This run uses the ASAP7 PDK with modified .lib files. The gates' delay, capacitance and power values were changed, so the results differ from those of the original ASAP7. The other PDK files (.lef, .gds, wire RC) are unchanged.

File: config.mk
export PLATFORM = asap7
export DESIGN_NAME = sensor_packet_reader
export DESIGN_NICKNAME = d
export VERILOG_FILES = /design/src/rtl/sensor_packet_reader.sv
export SDC_FILE = /design/constraint.sdc
export NUM_CORES = 1
export LEC_CHECK = 0
export BUFFER_PORTS_ARGS = -buffer_cell BUFx2_ASAP7_75t_R
export CORE_MARGIN = 1.2
export CORE_UTILIZATION = 25
export CORNER = TC
export CTS_CLUSTER_SIZE = 25
export DETAILED_ROUTE_END_ITERATION = 7
export GPL_ROUTABILITY_DRIVEN = 1
export GPL_TIMING_DRIVEN = 0
export PLACE_DENSITY = 0.44
export SLEW_MARGIN = 20
export SYNTH_ARGS = -nofsm -noshare
export SYNTH_HDL_FRONTEND = slang
export SYNTH_SLANG_ARGS = --single-unit
export TC_NLDM_LIB_FILES = /design/modified/asap7sc7p5t_AO_RVT_TT_nldm_211120.lib /design/modified/asap7sc7p5t_INVBUF_RVT_TT_nldm_220122.lib /design/modified/asap7sc7p5t_OA_RVT_TT_nldm_211120.lib /design/modified/asap7sc7p5t_SIMPLE_RVT_TT_nldm_211120.lib /design/modified/asap7sc7p5t_SEQ_RVT_TT_nldm_220123.lib
File: constraint.sdc
# times in ps, capacitances in fF
create_clock -name clk -period 285 [get_ports clk]
set_clock_uncertainty 20 [all_clocks]
set_input_delay 14.25 -clock clk [delete_from_list [all_inputs] [get_ports clk]]
set_output_delay 14.25 -clock clk [all_outputs]
set_load 0.5 [all_outputs]
File: src/rtl/sensor_packet_reader.sv
// Reads one 16-byte sensor packet over SPI mode 0 after a load/done handshake,
// validates the header and latches the decoded quaternion and gyro fields.
module sensor_packet_reader #(
    parameter int unsigned CLK_DIV     = 2,
    parameter int unsigned TIMEOUT_CYC = 30000
) (
    input  logic               clk,
    input  logic               fpga_rst_n,
    input  logic               start,
    output logic               load,
    input  logic               done,
    output logic               sck,
    output logic               mosi,
    input  logic               miso,
    output logic               busy,
    output logic               pkt_valid,
    output logic signed [15:0] quat_w,
    output logic signed [15:0] quat_x,
    output logic signed [15:0] quat_y,
    output logic signed [15:0] quat_z,
    output logic signed [15:0] gyro_x,
    output logic signed [15:0] gyro_y,
    output logic signed [15:0] gyro_z,
    output logic               quat_ok,
    output logic               gyro_ok,
    output logic               hdr_err,
    output logic               timeout_err
);

    localparam int unsigned DIV_W    = (CLK_DIV > 1) ? $clog2(CLK_DIV) : 1;
    localparam int unsigned TMO_W    = $clog2(TIMEOUT_CYC + 1);
    localparam int unsigned PKT_BITS = 128;
    localparam int unsigned BIT_W    = 7;
    localparam int unsigned GAP_CYC  = 4;
    localparam int unsigned GAP_W    = 2;
    localparam logic [7:0]  HDR_BYTE = 8'hA5;

    typedef enum logic [2:0] {
        S_IDLE,
        S_REQ,
        S_SHIFT,
        S_CHECK,
        S_GAP
    } state_t;

    state_t               state;
    logic [1:0]           rst_pipe;
    logic                 run;
    logic                 done_meta;
    logic                 done_s;
    logic [TMO_W-1:0]     tmo_cnt;
    logic [DIV_W-1:0]     div_cnt;
    logic [BIT_W-1:0]     bit_cnt;
    logic [GAP_W-1:0]     gap_cnt;
    logic [PKT_BITS-1:0]  shreg;

    assign mosi = 1'b0;
    assign run  = rst_pipe[1];

    // Reset asserts asynchronously but the FSM only runs two edges after release
    always_ff @(posedge clk or negedge fpga_rst_n) begin
        if (!fpga_rst_n) begin
            rst_pipe <= '0;
        end else begin
            rst_pipe <= {rst_pipe[0], 1'b1};
        end
    end

    // done comes from another clock domain
    always_ff @(posedge clk or negedge fpga_rst_n) begin
        if (!fpga_rst_n) begin
            done_meta <= 1'b0;
            done_s    <= 1'b0;
        end else begin
            done_meta <= done;
            done_s    <= done_meta;
        end
    end

    always_ff @(posedge clk or negedge fpga_rst_n) begin
        if (!fpga_rst_n) begin
            state       <= S_IDLE;
            load        <= 1'b0;
            sck         <= 1'b0;
            busy        <= 1'b0;
            pkt_valid   <= 1'b0;
            tmo_cnt     <= '0;
            div_cnt     <= '0;
            bit_cnt     <= '0;
            gap_cnt     <= '0;
            shreg       <= '0;
            quat_w      <= '0;
            quat_x      <= '0;
            quat_y      <= '0;
            quat_z      <= '0;
            gyro_x      <= '0;
            gyro_y      <= '0;
            gyro_z      <= '0;
            quat_ok     <= 1'b0;
            gyro_ok     <= 1'b0;
            hdr_err     <= 1'b0;
            timeout_err <= 1'b0;
        end else begin
            pkt_valid <= 1'b0;
            if (run) begin
                case (state)
                    S_IDLE: begin
                        if (start) begin
                            state   <= S_REQ;
                            load    <= 1'b1;
                            busy    <= 1'b1;
                            tmo_cnt <= '0;
                        end
                    end
                    S_REQ: begin
                        if (done_s) begin
                            state   <= S_SHIFT;
                            sck     <= 1'b0;
                            div_cnt <= '0;
                            bit_cnt <= '0;
                        end else if (tmo_cnt == TMO_W'(TIMEOUT_CYC - 1)) begin
                            state       <= S_IDLE;
                            load        <= 1'b0;
                            busy        <= 1'b0;
                            timeout_err <= 1'b1;
                        end else begin
                            tmo_cnt <= tmo_cnt + TMO_W'(1);
                        end
                    end
                    // Low half then high half; sample on the rising toggle, count on the falling one
                    S_SHIFT: begin
                        if (div_cnt == DIV_W'(CLK_DIV - 1)) begin
                            div_cnt <= '0;
                            sck     <= ~sck;
                            if (!sck) begin
                                shreg <= {shreg[PKT_BITS-2:0], miso};
                            end else begin
                                bit_cnt <= bit_cnt + BIT_W'(1);
                                if (bit_cnt == BIT_W'(PKT_BITS - 1)) begin
                                    state <= S_CHECK;
                                end
                            end
                        end else begin
                            div_cnt <= div_cnt + DIV_W'(1);
                        end
                    end
                    S_CHECK: begin
                        state   <= S_GAP;
                        load    <= 1'b0;
                        gap_cnt <= '0;
                        if (shreg[127:120] == HDR_BYTE) begin
                            quat_ok     <= shreg[112];
                            gyro_ok     <= shreg[113];
                            quat_w      <= shreg[111:96];
                            quat_x      <= shreg[95:80];
                            quat_y      <= shreg[79:64];
                            quat_z      <= shreg[63:48];
                            gyro_x      <= shreg[47:32];
                            gyro_y      <= shreg[31:16];
                            gyro_z      <= shreg[15:0];
                            pkt_valid   <= 1'b1;
                            hdr_err     <= 1'b0;
                            timeout_err <= 1'b0;
                        end else begin
                            hdr_err <= 1'b1;
                        end
                    end
                    S_GAP: begin
                        if (gap_cnt == GAP_W'(GAP_CYC - 1)) begin
                            state <= S_IDLE;
                            busy  <= 1'b0;
                        end else begin
                            gap_cnt <= gap_cnt + GAP_W'(1);
                        end
                    end
                    default: begin
                        state <= S_IDLE;
                        load  <= 1'b0;
                        sck   <= 1'b0;
                        busy  <= 1'b0;
                    end
                endcase
            end
        end
    end

endmodule

File: asap7_excerpts/config.mk
# Excerpt of asap7/config.mk
# A value set with ?= is a default, which the design's own settings replace.
export DONT_USE_CELLS          = *x1p*_ASAP7* *xp*_ASAP7*
export DONT_USE_CELLS          += SDF* ICG*
export PLACE_DENSITY ?= 0.60
export MIN_ROUTING_LAYER       ?= M2
export MIN_CLK_ROUTING_LAYER   ?= M4
export MAX_ROUTING_LAYER       ?= M7
File: asap7_excerpts/tech.lef
# Excerpt of asap7/lef/asap7_tech_1x_201209.lef
LAYER M2
  TYPE ROUTING ;
  DIRECTION HORIZONTAL ;
  WIDTH 0.018 ;
  PITCH 0.045 0.036 ;
END M2
LAYER M3
  TYPE ROUTING ;
  DIRECTION VERTICAL ;
  PITCH 0.036 ;
  WIDTH 0.018 ;
END M3
LAYER M4
  TYPE ROUTING ;
  DIRECTION HORIZONTAL ;
  PITCH 0.048 ;
  WIDTH 0.024 ;
END M4
LAYER M5
  TYPE ROUTING ;
  DIRECTION VERTICAL ;
  PITCH 0.048 ;
  WIDTH 0.024 ;
END M5
LAYER M6
  TYPE ROUTING ;
  DIRECTION HORIZONTAL ;
  PITCH 0.064 ;
  WIDTH 0.032 ;
END M6
LAYER M7
  TYPE ROUTING ;
  DIRECTION VERTICAL ;
  PITCH 0.064 ;
  WIDTH 0.032 ;
  TYPE ROUTING ;
  DIRECTION VERTICAL ;
END M7
# Excerpt of asap7/lef/asap7sc7p5t_28_R_1x_220121a.lef
SITE asap7sc7p5t
  CLASS CORE ;
  SIZE 0.054 BY 0.270 ;
END asap7sc7p5t
File: asap7_excerpts/setRC.tcl
# Excerpt of asap7/setRC.tcl
# kohm/um and fF/um, for estimates until the routed wires are extracted.
set_layer_rc -layer M2 -resistance 4.62311E-02 -capacitance 1.84542E-01
set_layer_rc -layer M3 -resistance 3.63251E-02 -capacitance 1.53955E-01
set_layer_rc -layer M4 -resistance 2.03083E-02 -capacitance 1.89434E-01
set_layer_rc -layer M5 -resistance 1.93005E-02 -capacitance 1.71593E-01
set_layer_rc -layer M6 -resistance 1.18619E-02 -capacitance 1.76146E-01
set_layer_rc -layer M7 -resistance 1.25311E-02 -capacitance 1.47030E-01
set_wire_rc -signal -resistance 3.23151E-02 -capacitance 1.73323E-01
set_wire_rc -clock -resistance 5.13971E-02 -capacitance 1.44549E-01
File: asap7_excerpts/modified/cells.lib
/* Modified .lib (not the original ASAP7 values) */
/* An excerpt, not the whole library; the values are the modified ones that the flow read. It holds,
   for a selection of cell families, the type with the most instances after synthesis of the first
   run. It also covers part of the worst setup path after synthesis of the first run. Some of that
   path's arcs have their delay table, with only the index points near the path's slews and loads.
   Where several tables fit an arc's edges, the slowest sets its delay; tables that set no delay on
   this path are left out. The other tables are samples, cut to their first index points. All files
   have the units and conditions of the first. Other cells, attributes and tables are omitted. */
/* /design/modified/asap7sc7p5t_AO_RVT_TT_nldm_211120.lib (modified) */
library (asap7sc7p5t_AO_RVT_TT_nldm_211120) {
  delay_model : table_lookup;
  capacitive_load_unit (1,ff);
  leakage_power_unit : "1pW";
  time_unit : "1ps";
  voltage_unit : "1V";
  input_threshold_pct_fall : 50;
  input_threshold_pct_rise : 50;
  nom_voltage : 0.7;
  output_threshold_pct_fall : 50;
  output_threshold_pct_rise : 50;
  slew_lower_threshold_pct_fall : 10;
  slew_lower_threshold_pct_rise : 10;
  slew_upper_threshold_pct_fall : 90;
  slew_upper_threshold_pct_rise : 90;
  lu_table_template (delay_template_7x7_x1) {
    variable_1 : input_net_transition;
    variable_2 : total_output_net_capacitance;
  }
  power_lut_template (power_template_7x7_x1) {
    variable_1 : input_transition_time;
    variable_2 : total_output_net_capacitance;
  }
  cell (AO21x1_ASAP7_75t_R) {
    area : 0.08748;
    pin (Y) {
      direction : output;
      function : "(A1 * A2) + (B)";
      max_capacitance : 46.08;
      timing () {
        related_pin : "B";
        timing_sense : positive_unate;
        timing_type : combinational;
        when : "(!A1 * A2)";
        cell_rise (delay_template_7x7_x1) {
          index_1 ("5, 10, 20");
          index_2 ("0.72, 1.44, 2.88");
          values ( \
            "9.48847, 11.6169, 15.6453", \
            "10.7051, 12.8377, 16.8757", \
            "12.7533, 14.8923, 18.9386" \
          );
        }
      }
    }
    pin (A1) {
      direction : input;
      capacitance : 0.622748;
    }
    pin (A2) {
      direction : input;
      capacitance : 0.638422;
    }
    pin (B) {
      direction : input;
      capacitance : 0.639225;
    }
  }
  cell (AOI21x1_ASAP7_75t_R) {
    area : 0.11664;
    leakage_power () {
      value : 196.786;
    }
    pin (Y) {
      direction : output;
      function : "(!A1 * !B) + (!A2 * !B)";
      max_capacitance : 23.04;
      internal_power () {
        related_pin : "B";
        when : "(!A1 * !A2)";
        rise_power (power_template_7x7_x1) {
          index_1 ("5, 10, 20");
          index_2 ("0.36, 0.72");
          values ( \
            "0.286632, 0.291093", \
            "0.280141, 0.285688", \
            "0.279844, 0.279776" \
          );
        }
      }
    }
    pin (A1) {
      direction : input;
      capacitance : 1.24602;
    }
    pin (A2) {
      direction : input;
      capacitance : 1.07888;
    }
    pin (B) {
      direction : input;
      capacitance : 1.27049;
    }
  }
}
/* /design/modified/asap7sc7p5t_INVBUF_RVT_TT_nldm_220122.lib (modified) */
library (asap7sc7p5t_INVBUF_RVT_TT_nldm_211120) {
  lu_table_template (delay_template_7x7_x1) {
    variable_1 : input_net_transition;
    variable_2 : total_output_net_capacitance;
  }
  cell (BUFx2_ASAP7_75t_R) {
    area : 0.0729;
    leakage_power () {
      value : 171.897;
    }
    pin (Y) {
      direction : output;
      function : "A";
      max_capacitance : 92.16;
    }
    pin (A) {
      direction : input;
      capacitance : 0.55565;
    }
  }
  cell (BUFx6f_ASAP7_75t_R) {
    area : 0.1458;
    pin (Y) {
      direction : output;
      function : "A";
      max_capacitance : 184.32;
      timing () {
        related_pin : "A";
        timing_sense : positive_unate;
        timing_type : combinational;
        cell_fall (delay_template_7x7_x1) {
          index_1 ("5, 10, 20");
          index_2 ("2.88, 5.76");
          values ( \
            "16.6486, 19.0095", \
            "18.5701, 20.933", \
            "22.3234, 24.6528" \
          );
        }
      }
    }
    pin (A) {
      direction : input;
      capacitance : 1.25098;
    }
  }
  cell (INVx1_ASAP7_75t_R) {
    area : 0.04374;
    leakage_power () {
      value : 44.5082;
    }
    pin (Y) {
      direction : output;
      function : "!A";
      max_capacitance : 46.08;
      timing () {
        related_pin : "A";
        timing_sense : negative_unate;
        timing_type : combinational;
        cell_rise (delay_template_7x7_x1) {
          index_1 ("5, 10, 20");
          index_2 ("0.72, 1.44");
          values ( \
            "4.62779, 6.59364", \
            "5.82857, 7.78265", \
            "7.76744, 10.23" \
          );
        }
      }
    }
    pin (A) {
      direction : input;
      capacitance : 0.706718;
    }
  }
}
/* /design/modified/asap7sc7p5t_OA_RVT_TT_nldm_211120.lib (modified) */
library (asap7sc7p5t_OA_RVT_TT_nldm_211120) {
  lu_table_template (delay_template_7x7_x1) {
    variable_1 : input_net_transition;
    variable_2 : total_output_net_capacitance;
  }
  power_lut_template (power_template_7x7_x1) {
    variable_1 : input_transition_time;
    variable_2 : total_output_net_capacitance;
  }
  cell (OA21x2_ASAP7_75t_R) {
    area : 0.10206;
    leakage_power () {
      value : 215.165;
    }
    pin (Y) {
      direction : output;
      function : "(A1 * B) + (A2 * B)";
      max_capacitance : 92.16;
      timing () {
        related_pin : "A2";
        timing_sense : positive_unate;
        timing_type : combinational;
        cell_rise (delay_template_7x7_x1) {
          index_1 ("5, 10");
          index_2 ("1.44, 2.88");
          values ( \
            "16.8007, 19.8123", \
            "18.0063, 21.0188" \
          );
        }
      }
      internal_power () {
        related_pin : "B";
        when : "(!A1 * A2)";
        rise_power (power_template_7x7_x1) {
          index_1 ("5, 10");
          index_2 ("1.44, 2.88");
          values ( \
            "0.26603, 0.278885", \
            "0.260358, 0.272826" \
          );
        }
      }
    }
    pin (A1) {
      direction : input;
      capacitance : 0.809839;
    }
    pin (A2) {
      direction : input;
      capacitance : 0.853941;
    }
    pin (B) {
      direction : input;
      capacitance : 0.836075;
    }
  }
}
/* /design/modified/asap7sc7p5t_SIMPLE_RVT_TT_nldm_211120.lib (modified) */
library (asap7sc7p5t_SIMPLE_RVT_TT_nldm_211120) {
  lu_table_template (delay_template_7x7_x1) {
    variable_1 : input_net_transition;
    variable_2 : total_output_net_capacitance;
  }
  cell (AND2x2_ASAP7_75t_R) {
    area : 0.08748;
    leakage_power () {
      value : 157.275;
    }
    pin (Y) {
      direction : output;
      function : "(A * B)";
      max_capacitance : 92.16;
      timing () {
        related_pin : "A";
        timing_sense : positive_unate;
        timing_type : combinational;
        cell_rise (delay_template_7x7_x1) {
          index_1 ("5, 10");
          index_2 ("1.44, 2.88");
          values ( \
            "18.0519, 21.3806", \
            "19.1771, 22.4958" \
          );
        }
      }
    }
    pin (A) {
      direction : input;
      capacitance : 0.65249;
    }
    pin (B) {
      direction : input;
      capacitance : 0.710535;
    }
  }
  cell (NAND2x1_ASAP7_75t_R) {
    area : 0.08748;
    leakage_power () {
      value : 102.184;
    }
    pin (Y) {
      direction : output;
      function : "(!A) + (!B)";
      max_capacitance : 46.08;
    }
    pin (A) {
      direction : input;
      capacitance : 1.16842;
    }
    pin (B) {
      direction : input;
      capacitance : 1.16859;
    }
  }
  cell (NAND2x2_ASAP7_75t_R) {
    area : 0.1458;
    pin (Y) {
      direction : output;
      function : "(!A) + (!B)";
      max_capacitance : 92.16;
      timing () {
        related_pin : "A";
        timing_sense : negative_unate;
        timing_type : combinational;
        cell_rise (delay_template_7x7_x1) {
          index_1 ("10, 20");
          index_2 ("5.76, 11.52");
          values ( \
            "19.6366, 30.4313", \
            "23.0637, 33.8847" \
          );
        }
      }
    }
    pin (A) {
      direction : input;
      capacitance : 2.26802;
    }
    pin (B) {
      direction : input;
      capacitance : 2.40663;
    }
  }
  cell (NOR2x1_ASAP7_75t_R) {
    area : 0.08748;
    leakage_power () {
      value : 148.534;
    }
    pin (Y) {
      direction : output;
      function : "(!A * !B)";
      max_capacitance : 46.08;
      timing () {
        related_pin : "A";
        timing_sense : negative_unate;
        timing_type : combinational;
        cell_rise (delay_template_7x7_x1) {
          index_1 ("5, 10, 20");
          index_2 ("0.72, 1.44, 2.88");
          values ( \
            "11.2054, 14.5927, 21.2658", \
            "13.0207, 16.4348, 23.1426", \
            "15.903, 19.702, 26.4458" \
          );
        }
      }
    }
    pin (A) {
      direction : input;
      capacitance : 1.1816;
    }
    pin (B) {
      direction : input;
      capacitance : 1.20027;
    }
  }
  cell (OR3x1_ASAP7_75t_R) {
    area : 0.08748;
    leakage_power () {
      value : 114.592;
    }
    pin (Y) {
      direction : output;
      function : "(A) + (B) + (C)";
      max_capacitance : 46.08;
    }
    pin (A) {
      direction : input;
      capacitance : 0.615169;
    }
    pin (B) {
      direction : input;
      capacitance : 0.575184;
    }
    pin (C) {
      direction : input;
      capacitance : 0.575482;
    }
  }
  cell (OR4x2_ASAP7_75t_R) {
    area : 0.11664;
    pin (Y) {
      direction : output;
      function : "(A) + (B) + (C) + (D)";
      max_capacitance : 92.16;
      timing () {
        related_pin : "B";
        timing_sense : positive_unate;
        timing_type : combinational;
        cell_fall (delay_template_7x7_x1) {
          index_1 ("5, 10, 20");
          index_2 ("1.44, 2.88, 5.76");
          values ( \
            "28.0205, 31.0852, 35.9005", \
            "28.7156, 31.7765, 36.5784", \
            "30.1094, 33.1704, 37.9856" \
          );
        }
      }
      timing () {
        related_pin : "D";
        timing_sense : positive_unate;
        timing_type : combinational;
        cell_fall (delay_template_7x7_x1) {
          index_1 ("10, 20");
          index_2 ("1.44, 2.88, 5.76, 11.52");
          values ( \
            "30.2149, 33.281, 38.0973, 45.8872", \
            "31.425, 34.4814, 39.3069, 47.0974" \
          );
        }
      }
    }
    pin (A) {
      direction : input;
      capacitance : 0.618022;
    }
    pin (B) {
      direction : input;
      capacitance : 0.57364;
    }
    pin (C) {
      direction : input;
      capacitance : 0.570257;
    }
    pin (D) {
      direction : input;
      capacitance : 0.588368;
    }
  }
  cell (TIEHIx1_ASAP7_75t_R) {
    area : 0.04374;
    leakage_power () {
      value : 1.39416;
    }
    pin (H) {
      direction : output;
      function : "1";
    }
  }
  cell (XNOR2x2_ASAP7_75t_R) {
    area : 0.16038;
    leakage_power () {
      value : 234.172;
    }
    pin (Y) {
      direction : output;
      function : "(A * B) + (!A * !B)";
      max_capacitance : 92.16;
      timing () {
        related_pin : "A";
        timing_sense : positive_unate;
        timing_type : combinational;
        when : "B";
        cell_rise (delay_template_7x7_x1) {
          index_1 ("5, 10");
          index_2 ("1.44, 2.88");
          values ( \
            "23.9082, 27.943", \
            "25.1688, 29.2031" \
          );
        }
      }
    }
    pin (A) {
      direction : input;
      capacitance : 0.992108;
    }
    pin (B) {
      direction : input;
      capacitance : 0.959155;
    }
  }
}
/* /design/modified/asap7sc7p5t_SEQ_RVT_TT_nldm_220123.lib (modified) */
library (asap7sc7p5t_SEQ_RVT_TT_nldm_220123) {
  lu_table_template (delay_template_7x7) {
    variable_1 : input_net_transition;
    variable_2 : total_output_net_capacitance;
  }
  power_lut_template (passive_power_template_7x1) {
    variable_1 : input_transition_time;
  }
  cell (DFFASRHQNx1_ASAP7_75t_R) {
    area : 0.37908;
    leakage_power () {
      value : 340.495;
    }
    pin (QN) {
      direction : output;
      function : "IQN";
      max_capacitance : 46.08;
      timing () {
        related_pin : "CLK";
        timing_sense : non_unate;
        timing_type : rising_edge;
        cell_fall (delay_template_7x7) {
          index_1 ("5, 10");
          index_2 ("0.72, 1.44");
          values ( \
            "39.2372, 43.5998", \
            "40.5208, 44.8934" \
          );
        }
      }
    }
    pin (CLK) {
      direction : input;
      capacitance : 0.569366;
      internal_power () {
        when : "(!D * !RESETN * !SETN * !QN)";
        rise_power (passive_power_template_7x1) {
          index_1 ("5, 10, 20");
          values ( \
            "0.352458, 0.348623, 0.342181" \
          );
        }
      }
    }
    pin (D) {
      direction : input;
      capacitance : 0.690865;
    }
    pin (RESETN) {
      direction : input;
      capacitance : 0.909942;
    }
    pin (SETN) {
      direction : input;
      capacitance : 1.32772;
    }
    ff (IQN,IQNN) {
      clear : "!SETN";
      clocked_on : "CLK";
      next_state : "!D";
      preset : "!RESETN";
    }
  }
}
(results with the modified .lib)
After elaboration in Yosys (flattened, before gate mapping) --
Index checks and enable logic that the tools add are counted.
Storage, ports and cells: register bits 280, bits of input ports 5, logic and storage cells 109, output and inout bits 121
Operators by class: equal/unequal tests 20, reductions and logical operators 20, $add $sub $neg 4, bitwise logic cells 4, mux-type cells 37
Operators with widths (number):
- $mux 15 | 3
- $pmux 15 s2 | 1
- $ne 2x2->1 const B | 11
- $mux 3 | 7
- $mux 7 | 3
- $reduce_and 5->1 | 4
- $add 15x1->15 const B | 1
- $eq 15x15->1 const B | 1
- $pmux 3 s5 | 1
- $mux 1 | 14
- $pmux 7 s2 | 1
- $reduce_and 3->1 | 3
- $eq 8x8->1 const B | 1
- $reduce_and 4->1 | 2
- $reduce_bool 2->1 | 4
- $add 7x1->7 const B | 1
- $eq 7x7->1 const B | 1
- $reduce_and 7->1 | 1
- $eq 3x2->1 const B | 2
- $pmux 1 s3 | 2
- $reduce_and 6->1 | 1
- $not 1->1 | 4
- $pmux 1 s2 | 2
- $pmux 1 s4 | 1
- 12 further kinds | 13

Longest topological paths before layout --
Gate-level depths: netlist of the first run.
depth in word-level cells 5, gate-level depth with buffers 9, gate-level depth less buffers 6

Least setup slack after synthesis of the first run --
OpenSTA, ideal clock, no wires.
path kind register -> register, from register tmo_cnt[1], to register tmo_cnt[7], period minus slack after synthesis 283.7 ps, cell stages (with the launch flop) 9, path buffers 2, required time 251.0 ps, slack 1.3 ps, library setup time 14.0 ps, arrival time 249.7 ps, cell sequence DFFASRHQNx1 BUFx6f OR4x2 OR4x1 OR4x2 NAND2x2 BUFx12f AO21x1 OA21x2
Between the ends: word-level cells in the longest chain between the ends 4, elaborated cells between the ends (all ways) 7, classes of those cells add/sub (1); eq/ne (2); mux (3); reduce/logical (1)
Ends and longest elaborated chain:
- from (decl) | line 51 | logic [TMO_W-1:0] tmo_cnt;
- from (signal assigned) | line 127 | tmo_cnt <= tmo_cnt + TMO_W'(1);
- $add 15x1->15 | line 127
- $mux 15 | line 121 | end else if (tmo_cnt == TMO_W'(TIMEOUT_CYC - 1)) begin
- $mux 15 | line 116 | if (done_s) begin
- $pmux 15 s2 | line 106 | case (state)
Several ways; a longest one is shown, not always the timed one. The select of a mux whose other input is x is not followed. A chain may end at the register's enable or synchronous reset.

Worst setup path after layout of the first run --
from register state[2], to register gyro_x[9]
Between the ends: word-level cells in the longest chain between the ends 2
Ends and longest elaborated chain:
- from (decl) | line 46 | state_t state;
- from (signal assigned) | line 82 | state <= S_IDLE;
- from (signal assigned) | line 109 | state <= S_REQ;
- from (signal assigned) | line 117 | state <= S_SHIFT;
- $eq 3x2->1 | line 106
- $reduce_and 3->1 (no line)
- to (signal assigned) | line 158 | gyro_x <= shreg[47:32];
- to (decl) | line 21 | output logic signed [15:0] gyro_x,
Every way passes these cells.

The excerpt's cells in the synthesized netlist of the first run --
Instances and area:
- DFFASRHQNx1 | number 280, area 106.142 sq um
- INVx1 | number 143, area 6.255 sq um
- OA21x2 | number 136, area 13.880 sq um
- AND2x2 | number 130, area 11.372 sq um
- AOI21x1 | number 128, area 14.930 sq um
- NAND2x1 | number 126, area 11.022 sq um
- BUFx2 | number 46, area 3.353 sq um
- AO21x1 | number 23, area 2.012 sq um
- OR3x1 | number 16, area 1.400 sq um
- NOR2x1 | number 5, area 0.437 sq um
- XNOR2x2 | number 3, area 0.481 sq um
- BUFx6f | number 3, area 0.437 sq um
- OR4x2 | number 3, area 0.350 sq um
- NAND2x2 | number 2, area 0.292 sq um
- TIEHIx1 | number 1, area 0.044 sq um
- types not in the excerpt (21) | number 89, area 9.594 sq um
- total | number 1134, area 182.002 sq um

Slew, load and delay along the worst setup path after synthesis of the first run --
OpenSTA, ideal clock, no wires.
Start of the path: path kind register -> register, clock arrival at the launching flip-flop 0.0 ps
Arcs:
- DFFASRHQNx1 | pins CLK to QN, edge in and out rise to fall, input slew 0.0 ps, fanout 1, load 1.25 fF, cell delay 41.2 ps, arrival at the output 41.2 ps
- BUFx6f | pins A to Y, edge in and out fall to fall, input slew 19.5 ps, fanout 6, load 5.47 fF, cell delay 24.2 ps, arrival at the output 65.4 ps
- OR4x2 | pins B to Y, edge in and out fall to fall, input slew 11.6 ps, fanout 3, load 2.41 fF, cell delay 31.0 ps, arrival at the output 96.4 ps
- OR4x1 | pins D to Y, edge in and out fall to fall, input slew 13.5 ps, fanout 3, load 2.62 fF, cell delay 31.1 ps, arrival at the output 127.5 ps
- OR4x2 | pins D to Y, edge in and out fall to fall, input slew 17.6 ps, fanout 4, load 4.50 fF, cell delay 36.9 ps, arrival at the output 164.4 ps
- NAND2x2 | pins A to Y, edge in and out fall to rise, input slew 18.4 ps, fanout 7, load 9.01 fF, cell delay 28.6 ps, arrival at the output 193.0 ps
- BUFx12f | pins A to Y, edge in and out rise to rise, input slew 44.1 ps, fanout 10, load 9.04 fF, cell delay 28.6 ps, arrival at the output 221.6 ps
- AO21x1 | pins B to Y, edge in and out rise to rise, input slew 13.7 ps, fanout 1, load 0.85 fF, cell delay 11.9 ps, arrival at the output 233.5 ps
- OA21x2 | pins A2 to Y, edge in and out rise to rise, input slew 8.9 ps, fanout 1, load 0.69 fF, cell delay 16.2 ps, arrival at the output 249.7 ps
At the end point: arrival time 249.7 ps, required time 251.0 ps, slack 1.3 ps

(results with the modified .lib)
==> metrics.csv, run 1 <==
stage,metric,value,unit
power,p_per_area,21100,mW/mm^2
floorplan,die_area,863,um^2
yosys,netlist_instances,1134,
power,p_comb_frac,0.243,
layout,final_cells,1866,
place,dp_hpwl,2560,um
layout,area_growth_syn_to_layout,26.6,%
yosys,synth-seq-cells,280,
clocking,clock_path_buffers,3,
floorplan,top_level_ports,126,
floorplan,die_h,29.4,um
yosys,ys_top_cells_by_area,"DFFASRHQNx1 (58%), AOI21x1 (8.2%), OA21x2 (7.6%), AND2x2 (6.2%), NAND2x1 (6.1%)",
clocking,clockRootBuffer,BUFx8,
clocking,cts_tree,built,
timing,fin_crit,282,ps
power,p_clk_frac,0.275,
global_routing,grt_max_degree,64,
yosys,ys_seq_area_frac,0.583,
routing,viasPerCell,6.14,
global_routing,track_usage,0.0531,
layout,final_area,230,um^2
yosys,yosysTopAreaCellShare,0.583,
worst_setup_path,end_kind,register,
layout,nNetsFinal,1612,
global_routing,gr-total-overflow,0,
yosys,synth_top_area_cell,DFFASRHQNx1,
worst_setup_path,crit_type,register to register,
timing,rsz0062_at_grt,yes,
global_routing,grt_pass1_wl,5970,um
timing,maxSlewHeadroom,0.555,
worst_setup_path,r2r_cells,10,
place,dpl_cell_area,212,um^2
routing,drt_wl_total,3820,um
clocking,path_clk_slew,18,ps
timing,slew_viol_final,0,
worst_setup_path,worst_r2r_endpoint,gyro_x[9]$_DFFE_PN0P_,
routing,wl_per_cell,2.05,um
layout,antennaDiodeCount,0,
place,dp_slack,-48.9,ps
worst_setup_path,cp_max_fo,9,
routing,drtIter0Drc,208,
worst_setup_path,reg2reg_from,state[2]$_DFFE_PN0P_,
worst_setup_path,cp_data_arrival_time,338,ps
routing,vias,11500,
layout,drive_above_1_share,0.352,
clocking,cts-buffers-inserted,19,
worst_hold_path,worstHoldStart,miso,
clocking,insertion_delay,95,ps
layout,seq_area,106,um^2
place,gp_congestion,0.542,
run_status,status,"complete, no violations",
clocking,htreeDepth,1,
yosys,synthSimpleGateAreaFrac,0.159,
floorplan,start_util,0.253,
yosys,syn_area,182,um^2
clocking,clock-sinks,280,
power,leakage,240,nW
worst_setup_path,r2r_slack,3,ps
worst_hold_path,worstHoldEndpoint,shreg[0]$_DFFE_PN0P_,
yosys,synth_warnings,1,
power,power_frac_seq,0.482,
timing,hold_ws,11.2,ps
timing,fmax,3540,MHz
layout,fillers,3340,
worst_hold_path,hold_depth,7,
place,portBuffers,124,
yosys,synth_comb_area_leader,compound AO/OA/AOI/OAI gates,
power,vdd_drop_max,8430,uV
power,switching_power,0.00141,W
yosys,synth.distinct_cells,36,
timing,worst_slack,2.90,ps
yosys,synth_area_per_cell,0.160,um^2
routing,antenna_left,0,
global_routing,grt_pass1_vias,10700,
floorplan,std_cell_rows,99,
worst_hold_path,min_path_type,input pin to register,
timing,worst_pin_slew,142,ps
yosys,synth_fa_ha_area_frac,0,
place,dpl.cell_count,1790,
worst_setup_path,cp.required,341,ps
timing,finalSetupViolCount,0,
timing,hold_viol_final,0,
routing,first_pass_iters,3,
floorplan,chipWidth,29.4,um
power,switching_share,0.291,
yosys,synth_xor_area_frac,0.00264,
yosys,synth-compound-area-share,0.188,
flow_run,cap_violations,0,
routing,drc_errors,0,
timing,layout_worst_path_cycle_share,0.990,
floorplan,core_area,719,um^2
layout,multi_input_comb_area,64.0,um^2
power,intPower,0.00345,W
worst_setup_path,start_kind,register,
cell usage after synthesis, drive strengths merged:
cell type	count
DFFASRHQN	280
INV	144
OA21	136
AND2	130
AOI21	128
NAND2	128
BUF	70
AO21	23
OAI21	20
OR3	18
OR4	14
AND3	10
NOR2	6
OR2	6
OR5	4
AND4	3
XNOR2	3
AO22	2
AOI22	2
NOR3	2
AO211	1
AO221	1
OA211	1
TIEHI	1
TIELO	1
cell type report:
| class | instances | area share |
|---|---|---|
| sequential | 280 | 0.461 |
| multi-input combinational | 638 | 0.278 |
| timing repair buffer | 175 | 0.0689 |
| tie | 282 | 0.0535 |
| buffer | 67 | 0.0470 |
| tap | 248 | 0.0314 |
| clock buffer | 26 | 0.0298 |
| inverter | 144 | 0.0276 |
| clock inverter | 6 | 0.00323 |
stage by stage:
| step | total power (W) | util | setup TNS, ps |
|---|---|---|---|
| 2_1_floorplan | 0.00321 | - | 0 |
| 3_5_place_dp | 0.00345 | 0.295 | -6127 |
| 6_report | 0.00486 | 0.321 | 0 |
| 5_1_grt | 0.00501 | 0.321 | -173 |
| 4_1_cts | 0.00489 | 0.319 | -1.37 |
| 3_3_place_gp | 0.00345 | 0.293 | -125058 |
critical path: stages, from the launching register on:
cell	delay (ps)
DFFASRHQNx1	46
BUFx6f	25
INVx4	6
OR3x1	13
OR2x6	16
NOR2x2	19
BUFx6f	29
BUFx12f	26
BUFx12f	25
NAND2x2	10
OA21x2	19
sequential cells by signal, summed over array words and instances, names as in the netlist, 3 cells and up:
| name | count |
|---|---|
| state | 3 |
| quat_z | 16 |
| gyro_x | 16 |
| gyro_z | 16 |
| quat_y | 16 |
| quat_x | 16 |
| gyro_y | 16 |
| shreg | 128 |
| tmo_cnt | 15 |
| quat_w | 16 |
| bit_cnt | 7 |
how the worst max path moves through the flow:
stage	startpoint	endpoint	slack, ps	cells after the start
2_1_floorplan	tmo_cnt[1]$_DFFE_PN0P_	tmo_cnt[7]$_DFFE_PN0P_	1	8
3_3_place_gp	fpga_rst_n	gyro_y[10]$_DFFE_PN0P_	-451	1
3_5_place_dp	state[2]$_DFFE_PN0P_	gyro_z[7]$_DFFE_PN0P_	-49	8
4_1_cts	state[1]$_DFFE_PN0P_	shreg[87]$_DFFE_PN0P_	-0.4	6
5_1_grt	state[2]$_DFFE_PN0P_	gyro_x[9]$_DFFE_PN0P_	-6	10
6_report	state[2]$_DFFE_PN0P_	gyro_x[9]$_DFFE_PN0P_	3	10
per-layer routing:
metal	global-route usage	wire [um]	vias to the layer above
M1	-	-	4257
M2	0.129	1670	6742
M3	0.109	1880	350
M4	0.00984	180	108
M5	0.0104	92	0
M6	0	0	0
M7	0	0	-
what timing repair did:
item | in CTS | in global routing
cloned | 8 | 1
hold buffers | 20 | 0
endpoints found under the hold margin | 181 | 0
setup buffers | 18 | 2
pin swaps | 6 | 5
endpoints found under the setup margin | 252 | 205
kinds of logic (layout without fill, tap and decap cells):
group | count (synthesis) | after routing
XOR/XNOR | 3 | 3
AO/OA/AOI/OAI | 314 | 314
buffers and inverters | 214 | 418
AND/OR/NAND/NOR | 321 | 321
flip-flops | 280 | 280
other | 2 | 282
cell usage in the layout (no fill, tap or decap), types with 2 or more instances in the layout:
master	n
AND3x1	7
BUFx4f	16
AO21x1	23
NOR2x1	4
NAND2x1	123
AOI21x1	128
INVx3	3
BUFx12f	25
INVx5	2
NOR3x1	2
OR3x1	16
OR4x1	11
OR3x2	2
BUFx8	5
NOR2x2	2
AND4x2	2
NAND2x2	5
OR5x1	4
BUFx24	4
OA21x2	136
INVx1	142
TIEHIx1	281
XNOR2x2	3
BUFx2	151
AO22x1	2
OAI21x1	20
AOI22x1	2
BUFx6f	24
AND2x2	130
AND3x2	2
OR2x2	5
DFFASRHQNx1	280
BUFx3	23
OR4x2	3
BUFx16f	18
power groups by stage:
stage	Clock, W	Combinational [W]	Sequential (W)
after detailed placement	0	0.00107	0.00238
after floorplan	0	0.000883	0.00233
after global placement	0	0.00105	0.00239
final	0.00134	0.00118	0.00234
after CTS	0.00136	0.00118	0.00234
after global routing	0.00140	0.00124	0.00237
(Power assumes the default switching activity.)
==> run 2: changes to the inputs <==
--- a/config.mk
+++ b/config.mk
@@ -6,7 +6,7 @@
 export NUM_CORES = 1
 export LEC_CHECK = 0
 export BUFFER_PORTS_ARGS = -buffer_cell BUFx2_ASAP7_75t_R
-export CORE_MARGIN = 1.2
+export CORE_MARGIN = 0.5
 export CORE_UTILIZATION = 25
 export CORNER = TC
 export CTS_CLUSTER_SIZE = 25
(results with the modified .lib)
==> metrics.csv, run 2 (synthesis gave the netlist of run 1 again) <==
stage,metric,value,unit
timing,fin_crit,285,ps
layout,nNetsFinal,1622,
place,dp_hpwl,2480,um
place,portBuffers,124,
floorplan,std_cell_rows,99,
layout,regMostFlops,shreg,
clocking,insertion_delay,95,ps
worst_setup_path,r2r_slack,0.4,ps
worst_setup_path,crit_type,register to register,
routing,first_pass_iters,4,
layout,largest_reg_flops,128,
place,gp_congestion,0.527,
timing,worst_slack,0.436,ps
place,dp_slack,-49.5,ps
worst_hold_path,min_path_type,input pin to async pin,
flow_run,cap_violations,0,
worst_setup_path,worst_r2r_endpoint,quat_y[8]$_DFFE_PN0P_,
timing,rsz0062_at_grt,yes,
layout,fillers,3414,
timing,fmax,3510,MHz
power,p_per_area,21100,mW/mm^2
routing,viasPerCell,6.09,
layout,final_common_cell,TIEHIx1,
worst_setup_path,cp_data_arrival_time,340,ps
floorplan,core_area,719,um^2
layout,final_cells,1877,
routing,antenna_left,0,
worst_setup_path,slowest_stage,DFFASRHQNx1,
worst_setup_path,end_kind,register,
floorplan,start_util,0.253,
worst_setup_path,cp-startpoint,shreg[122]$_DFFE_PN0P_,
worst_setup_path,crit_family,simple AND/OR/NAND/NOR gates,
routing,wl_m2,1620,um
timing,maxSlewHeadroom,0.571,
global_routing,grt_max_degree,65,
worst_setup_path,max_stage_delay,53,ps
timing,hold_viol_final,0,
routing,drt_wl_total,3740,um
layout,antennaDiodeCount,0,
power,leakage,247,nW
place,dpl.cell_count,1790,
layout,final_util,0.324,
worst_setup_path,cp_max_fo,10,
floorplan,top_level_ports,126,
run_status,status,"complete, no violations",
worst_setup_path,worst-path-buf-inv,3,
clocking,clock_path_buffers,3,
floorplan,die_area,783,um^2
routing,m4WireLength,173,um
clocking,cts_tree,built,
worst_setup_path,crit_chain,OR4x1 > OR4x1 > NOR2x2 > BUFx6f > BUFx12f > BUFx6f > OA21x2,
global_routing,grt_pass1_vias,10800,
layout,final_cell_mix,"TIEHIx1 (281), DFFASRHQNx1 (280), BUFx2 (151), INVx1 (142), OA21x2 (136)",
worst_setup_path,cp.required,340,ps
clocking,clockRootBuffer,BUFx8,
global_routing,track_usage,0.0576,
routing,drtIter0Drc,238,
floorplan,chipWidth,28.0,um
timing,layout_worst_path_cycle_share,0.998,
worst_setup_path,r2r_cells,7,
layout,area_growth_syn_to_layout,28.1,%
routing,wl_per_cell,1.99,um
floorplan,die_h,28.0,um
worst_setup_path,reg2reg_from,shreg[122]$_DFFE_PN0P_,
worst_setup_path,start_kind,register,
clocking,path_clk_slew,19,ps
clocking,clock-sinks,280,
clocking,htreeDepth,1,
clocking,cts-buffers-inserted,19,
routing,vias,11400,
layout,drive_above_1_share,0.366,
timing,finalSetupViolCount,0,
routing,drc_errors,0,
timing,slew_viol_final,0,
power,vdd_drop_max,8320,uV
routing,route.m3.wl,1830,um
global_routing,grt_pass1_wl,5900,um
timing,worst_pin_slew,137,ps
global_routing,gr-total-overflow,0,
==> run 2: cell count changes in the layout (fill, tap and decap cells not counted), moves of 2 or more <==
cell	delta
BUFx12f	+5
BUFx3	+10
BUFx4f	-7
INVx4	+2
INVx5	-2
NAND2x1	-16
NAND2x2	+16
==> run 2: cell type report <==
type / instances / area (um^2) / area share
flip-flops and latches: 280 / 106 / 0.455
multi-input cells: 638 / 65.0 / 0.279
repair buffers: 185 / 17.4 / 0.0745
tie cells: 282 / 12.3 / 0.0529
plain buffers: 67 / 10.9 / 0.0468
well taps: 248 / 7.23 / 0.0310
clock buffers: 26 / 7.06 / 0.0303
inverters: 144 / 6.36 / 0.0273
clock inverters: 7 / 0.787 / 0.00338
==> run 2: layer usage <==
metal	part of all wire	GRT usage	up-vias
M7	0	0	-
M6	0	0	0
M5	0.030	0.0131	0
M4	0.046	0.0118	112
M3	0.49	0.116	338
M2	0.43	0.140	6700
M1	-	-	4278
==> run 2: worst max path at each step <==
stage	to	slack (ps)	depth (start not counted)
floorplan	tmo_cnt[7]$_DFFE_PN0P_	1	8
finish	quat_y[8]$_DFFE_PN0P_	0.4	7
detailed placement	gyro_z[7]$_DFFE_PN0P_	-49	8
global route	quat_z[9]$_DFFE_PN0P_	-7	10
CTS	shreg[108]$_DFFE_PN0P_	0.07	6
global placement	shreg[26]$_DFFE_PN0P_	-463	1
==> run 2: per-stage QoR <==
| stage | hold slack [ps] | setup TNS [ps] | total power [W] | instance area (um^2) |
|---|---|---|---|---|
| finish | 4.26 | 0 | 0.00492 | 233 |
| global route | 3.36 | -129 | 0.00507 | 233 |
| CTS | 0.869 | 0 | 0.00490 | 229 |
| detailed placement | 3.28 | -6005 | 0.00345 | 212 |
| global placement | 3.26 | -125261 | 0.00344 | 211 |
| floorplan | -21.6 | 0 | 0.00321 | 194 |
==> run 2: power by group <==
| group | total [W] | internal [W] | switching [W] |
|---|---|---|---|
| registers | 0.00235 | 0.00193 | 0.000422 |
| logic | 0.00121 | 0.000701 | 0.000506 |
| clock network | 0.00136 | 0.000865 | 0.000495 |
| total | 0.00492 | 0.00350 | 0.00142 |
==> run 2: tightest hold or removal path, cell delays in order <==
cell   delay (ps)
BUFx2          14
BUFx2          16
BUFx2          17
BUFx8          21
BUFx2          18
BUFx8          42
==> run 2: what timing repair did <==
item / 4_1_cts / 5_1_grt
gates cloned: 10 / 4
pin swaps: 6 / 7
hold endpoints to repair: 237 / 0
setup buffers: 16 / 9
endpoints found under the setup margin: 250 / 219
hold buffers: 20 / 0
==> run 3: changes to the inputs <==
--- a/config.mk
+++ b/config.mk
@@ -5,6 +5,7 @@
 export SDC_FILE = /design/constraint.sdc
 export NUM_CORES = 1
 export LEC_CHECK = 0
+export ABC_AREA = 1
 export BUFFER_PORTS_ARGS = -buffer_cell BUFx2_ASAP7_75t_R
 export CORE_MARGIN = 0.5
 export CORE_UTILIZATION = 25
@@ -14,6 +15,7 @@
 export GPL_ROUTABILITY_DRIVEN = 1
 export GPL_TIMING_DRIVEN = 0
 export PLACE_DENSITY = 0.44
+export RECOVER_POWER = 25
 export SLEW_MARGIN = 20
 export SYNTH_ARGS = -nofsm -noshare
 export SYNTH_HDL_FRONTEND = slang
(results with the modified .lib)
==> metrics.csv, run 3 <==
stage,metric,value,unit
run_status,status,"finished, violations left",
run_status,violations,negative setup slack,
yosys,async_flop_share,1.00,
timing,hold_viol_final,0,
yosys,synth-compound-area-share,0.174,
timing,maxSlewHeadroom,0.0723,
timing,rsz0062_at_grt,yes,
place,portBuffers,124,
layout,final_cell_mix,"TIEHIx1 (281), DFFASRHQNx1 (280), INVx1 (260), AO21x1 (185), AND2x2 (184)",
clocking,htreeDepth,1,
yosys,ys_seq_area_frac,0.558,
routing,wl_per_cell,1.90,um
layout,fillers,3596,
floorplan,top_level_ports,126,
flow_run,cap_violations,0,
global_routing,grt_pass1_wl,6080,um
layout,drive_above_1_share,0.313,
global_routing,grtUsagem4,0.0130,
timing,worst_slack,-0.922,ps
yosys,ys_top_cells_by_area,"DFFASRHQNx1 (56%), AO21x1 (8.5%), AND2x2 (8.5%), INVx1 (6.0%), OR3x1 (2.7%)",
routing,route.m3.wl,1900,um
yosys,synth-seq-cells,280,
global_routing,gr-total-overflow,0,
worst_setup_path,r2r_slack,-0.4,ps
routing,drc_errors,0,
layout,final_common_cell,TIEHIx1,
global_routing,grt_pass1_vias,11400,
yosys,ys.flop_type,DFFASRHQNx1,
routing,first_pass_iters,4,
floorplan,die_h,28.6,um
place,dpl.cell_count,1966,
worst_setup_path,worst_path_most_repeated_cell,BUFx2,
worst_setup_path,r2r_cells,9,
yosys,yosysTopAreaCellShare,0.558,
layout,largest_reg_flops,128,
global_routing,use_m2,0.135,
yosys,synth_comb_area_leader,compound AO/OA/AOI/OAI gates,
worst_setup_path,end_kind,async pin,
yosys,syn_area,190,um^2
timing,layout_worst_path_cycle_share,1.00,
worst_hold_path,min_path_type,register to register,
routing,m4WireLength,198,um
timing,slew_viol_final,0,
yosys,synth_warnings,1,
yosys,synth_commonest_cells,"DFFASRHQNx1 (280), INVx1 (260), AO21x1 (185), AND2x2 (184), OR3x1 (59)",
routing,antenna_left,0,
clocking,clock-sinks,280,
worst_setup_path,crit_chain,BUFx2 > BUFx2 > BUFx2 > BUFx4 > BUFx2 > BUFx2 > BUFx24 > BUFx24 > BUFx24,
yosys,synth_fa_ha_area_frac,0,
clocking,cts-buffers-inserted,19,
layout,final_cells,2041,
worst_setup_path,cp_max_fo,112,
timing,hold_ws,7.26,ps
floorplan,core_area,758,um^2
yosys,synth_xor_area_frac,0.000843,
routing,wl_m2,1670,um
layout,antennaDiodeCount,0,
floorplan,std_cell_rows,102,
floorplan,die_area,817,um^2
worst_setup_path,max_stage_delay,67,ps
global_routing,track_usage,0.0568,
yosys,synthSimpleGateAreaFrac,0.165,
layout,regMostFlops,shreg,
worst_hold_path,worstHoldStart,rst_pipe[0]$_DFF_PN0_,
global_routing,grt-busiest-layer,M2,
worst_setup_path,cp_data_arrival_time,371,ps
yosys,synth_top_area_cell,DFFASRHQNx1,
place,dp_slack,-8.53,ps
worst_setup_path,slowest_stage,BUFx24,
routing,viasPerCell,5.88,
global_routing,grt_max_degree,67,
layout,final_util,0.310,
worst_setup_path,reg2reg_from,state[0]$_DFFE_PN0P_,
yosys,yosysMostFrequentCell,DFFASRHQNx1,
yosys,synth.distinct_cells,27,
clocking,cts_tree,built,
worst_setup_path,worst_r2r_endpoint,gyro_z[7]$_DFFE_PN0P_,
worst_setup_path,cp.required,371,ps
clocking,clock_path_buffers,3,
place,gp_congestion,0.517,
routing,drtIter0Drc,230,
worst_hold_path,worstHoldEndpoint,rst_pipe[1]$_DFF_PN0_,
layout,nNetsFinal,1777,
timing,fin_crit,286,ps
power,vdd_drop_max,5310,uV
yosys,netlist_instances,1301,
timing,worst_pin_slew,297,ps
floorplan,chipWidth,28.6,um
clocking,path_clk_slew,18,ps
timing,fmax,3500,MHz
floorplan,start_util,0.251,
clocking,insertion_delay,97,ps
worst_hold_path,hold_depth,1,
yosys,synth_area_per_cell,0.146,um^2
routing,drt_wl_total,3870,um
routing,vias,12000,
worst_setup_path,crit_type,input pin to async pin,
worst_setup_path,start_kind,input pin,
timing,finalSetupViolCount,9,
clocking,clockRootBuffer,BUFx8,
global_routing,grtUsagem3,0.117,
power,p_per_area,14800,mW/mm^2
power,leakage,250,nW
place,dp_hpwl,2700,um
layout,area_growth_syn_to_layout,23.7,%
-- run 3: changes by cell type in the layout (fill, tap and decap cells not counted), sizes merged, moves of 9 or more --
cell	delta
AO21	+185
BUF	-10
OAI21	+22
OR3	+41
AND2	+54
OA21	-100
AND3	-9
OR2	+18
NAND2	-68
INV	+120
AOI21	-85
-- run 3: cells by family (layout without fill, tap and decap cells) --
| family | Yosys count | after routing |
|---|---|---|
| XOR/XNOR | 1 | 1 |
| AND/OR/NAND/NOR | 349 | 349 |
| AO/OA/AOI/OAI | 334 | 334 |
| other | 2 | 282 |
| flip-flops | 280 | 280 |
| buffers and inverters | 335 | 539 |
-- run 3: per-layer routing --
layer	share of wire	vias to the layer above
M1	-	4656
M2	0.43	6920
M3	0.49	315
M4	0.051	101
M5	0.024	0
M6	0	0
M7	0	-
-- run 3: worst max-delay path: cells and delay by family --
kind | cells | cell delay [ps]
buffers and inverters | 9 | 252
-- run 3: worst max-delay path by stage --
stage	startpoint	end	slack, ps	depth (start not counted)
floorplan	tmo_cnt[0]$_DFFE_PN0P_	tmo_cnt[5]$_DFFE_PN0P_	27	10
global placement	fpga_rst_n	tmo_cnt[4]$_DFFE_PN0P_	-441	1
detailed placement	state[2]$_DFFE_PN0P_	quat_x[9]$_DFFE_PN0P_	-9	9
CTS	state[0]$_DFFE_PN0P_	gyro_y[10]$_DFFE_PN0P_	-4	9
global route	state[0]$_DFFE_PN0P_	shreg[124]$_DFFE_PN0P_	-8	9
finish	fpga_rst_n	tmo_cnt[3]$_DFFE_PN0P_	-0.9	9
-- run 3: area by class of cell --
type	count	area, um^2	share of cell area
multi-input cells	684	64.6	0.275
tie cells	282	12.3	0.0524
repair buffers	170	14.6	0.0622
clock inverters	4	0.598	0.00254
plain buffers	68	10.3	0.0439
flip-flops and latches	280	106	0.451
well taps	256	7.46	0.0317
inverters	267	11.8	0.0503
clock buffers	30	7.26	0.0309
-- run 3: per-stage QoR --
stage	area, um^2	TNS (ps)	total power, W
after floorplan	202	0	0.00193
after global routing	235	-336	0.00360
final	235	-4.62	0.00348
after detailed placement	221	-152	0.00207
after global placement	219	-115379	0.00206
after CTS	232	-94.3	0.00347
-- run 3: power by group --
group / internal [W] / switching [W] / total (W)
Combinational: 0.000448 / 0.000501 / 0.000949
Sequential: 0.00108 / 0.0000816 / 0.00116
Clock: 0.000873 / 0.000494 / 0.00137
-- run 3: what timing repair did --
action | CTS | global route
setup buffers | 1 | 11
cloned | 0 | 8
endpoints found under the hold margin | 117 | 0
pin swaps | 0 | 22
setup endpoints to repair | 172 | 191
resized for setup | 25 | 47
hold buffers | 22 | 0
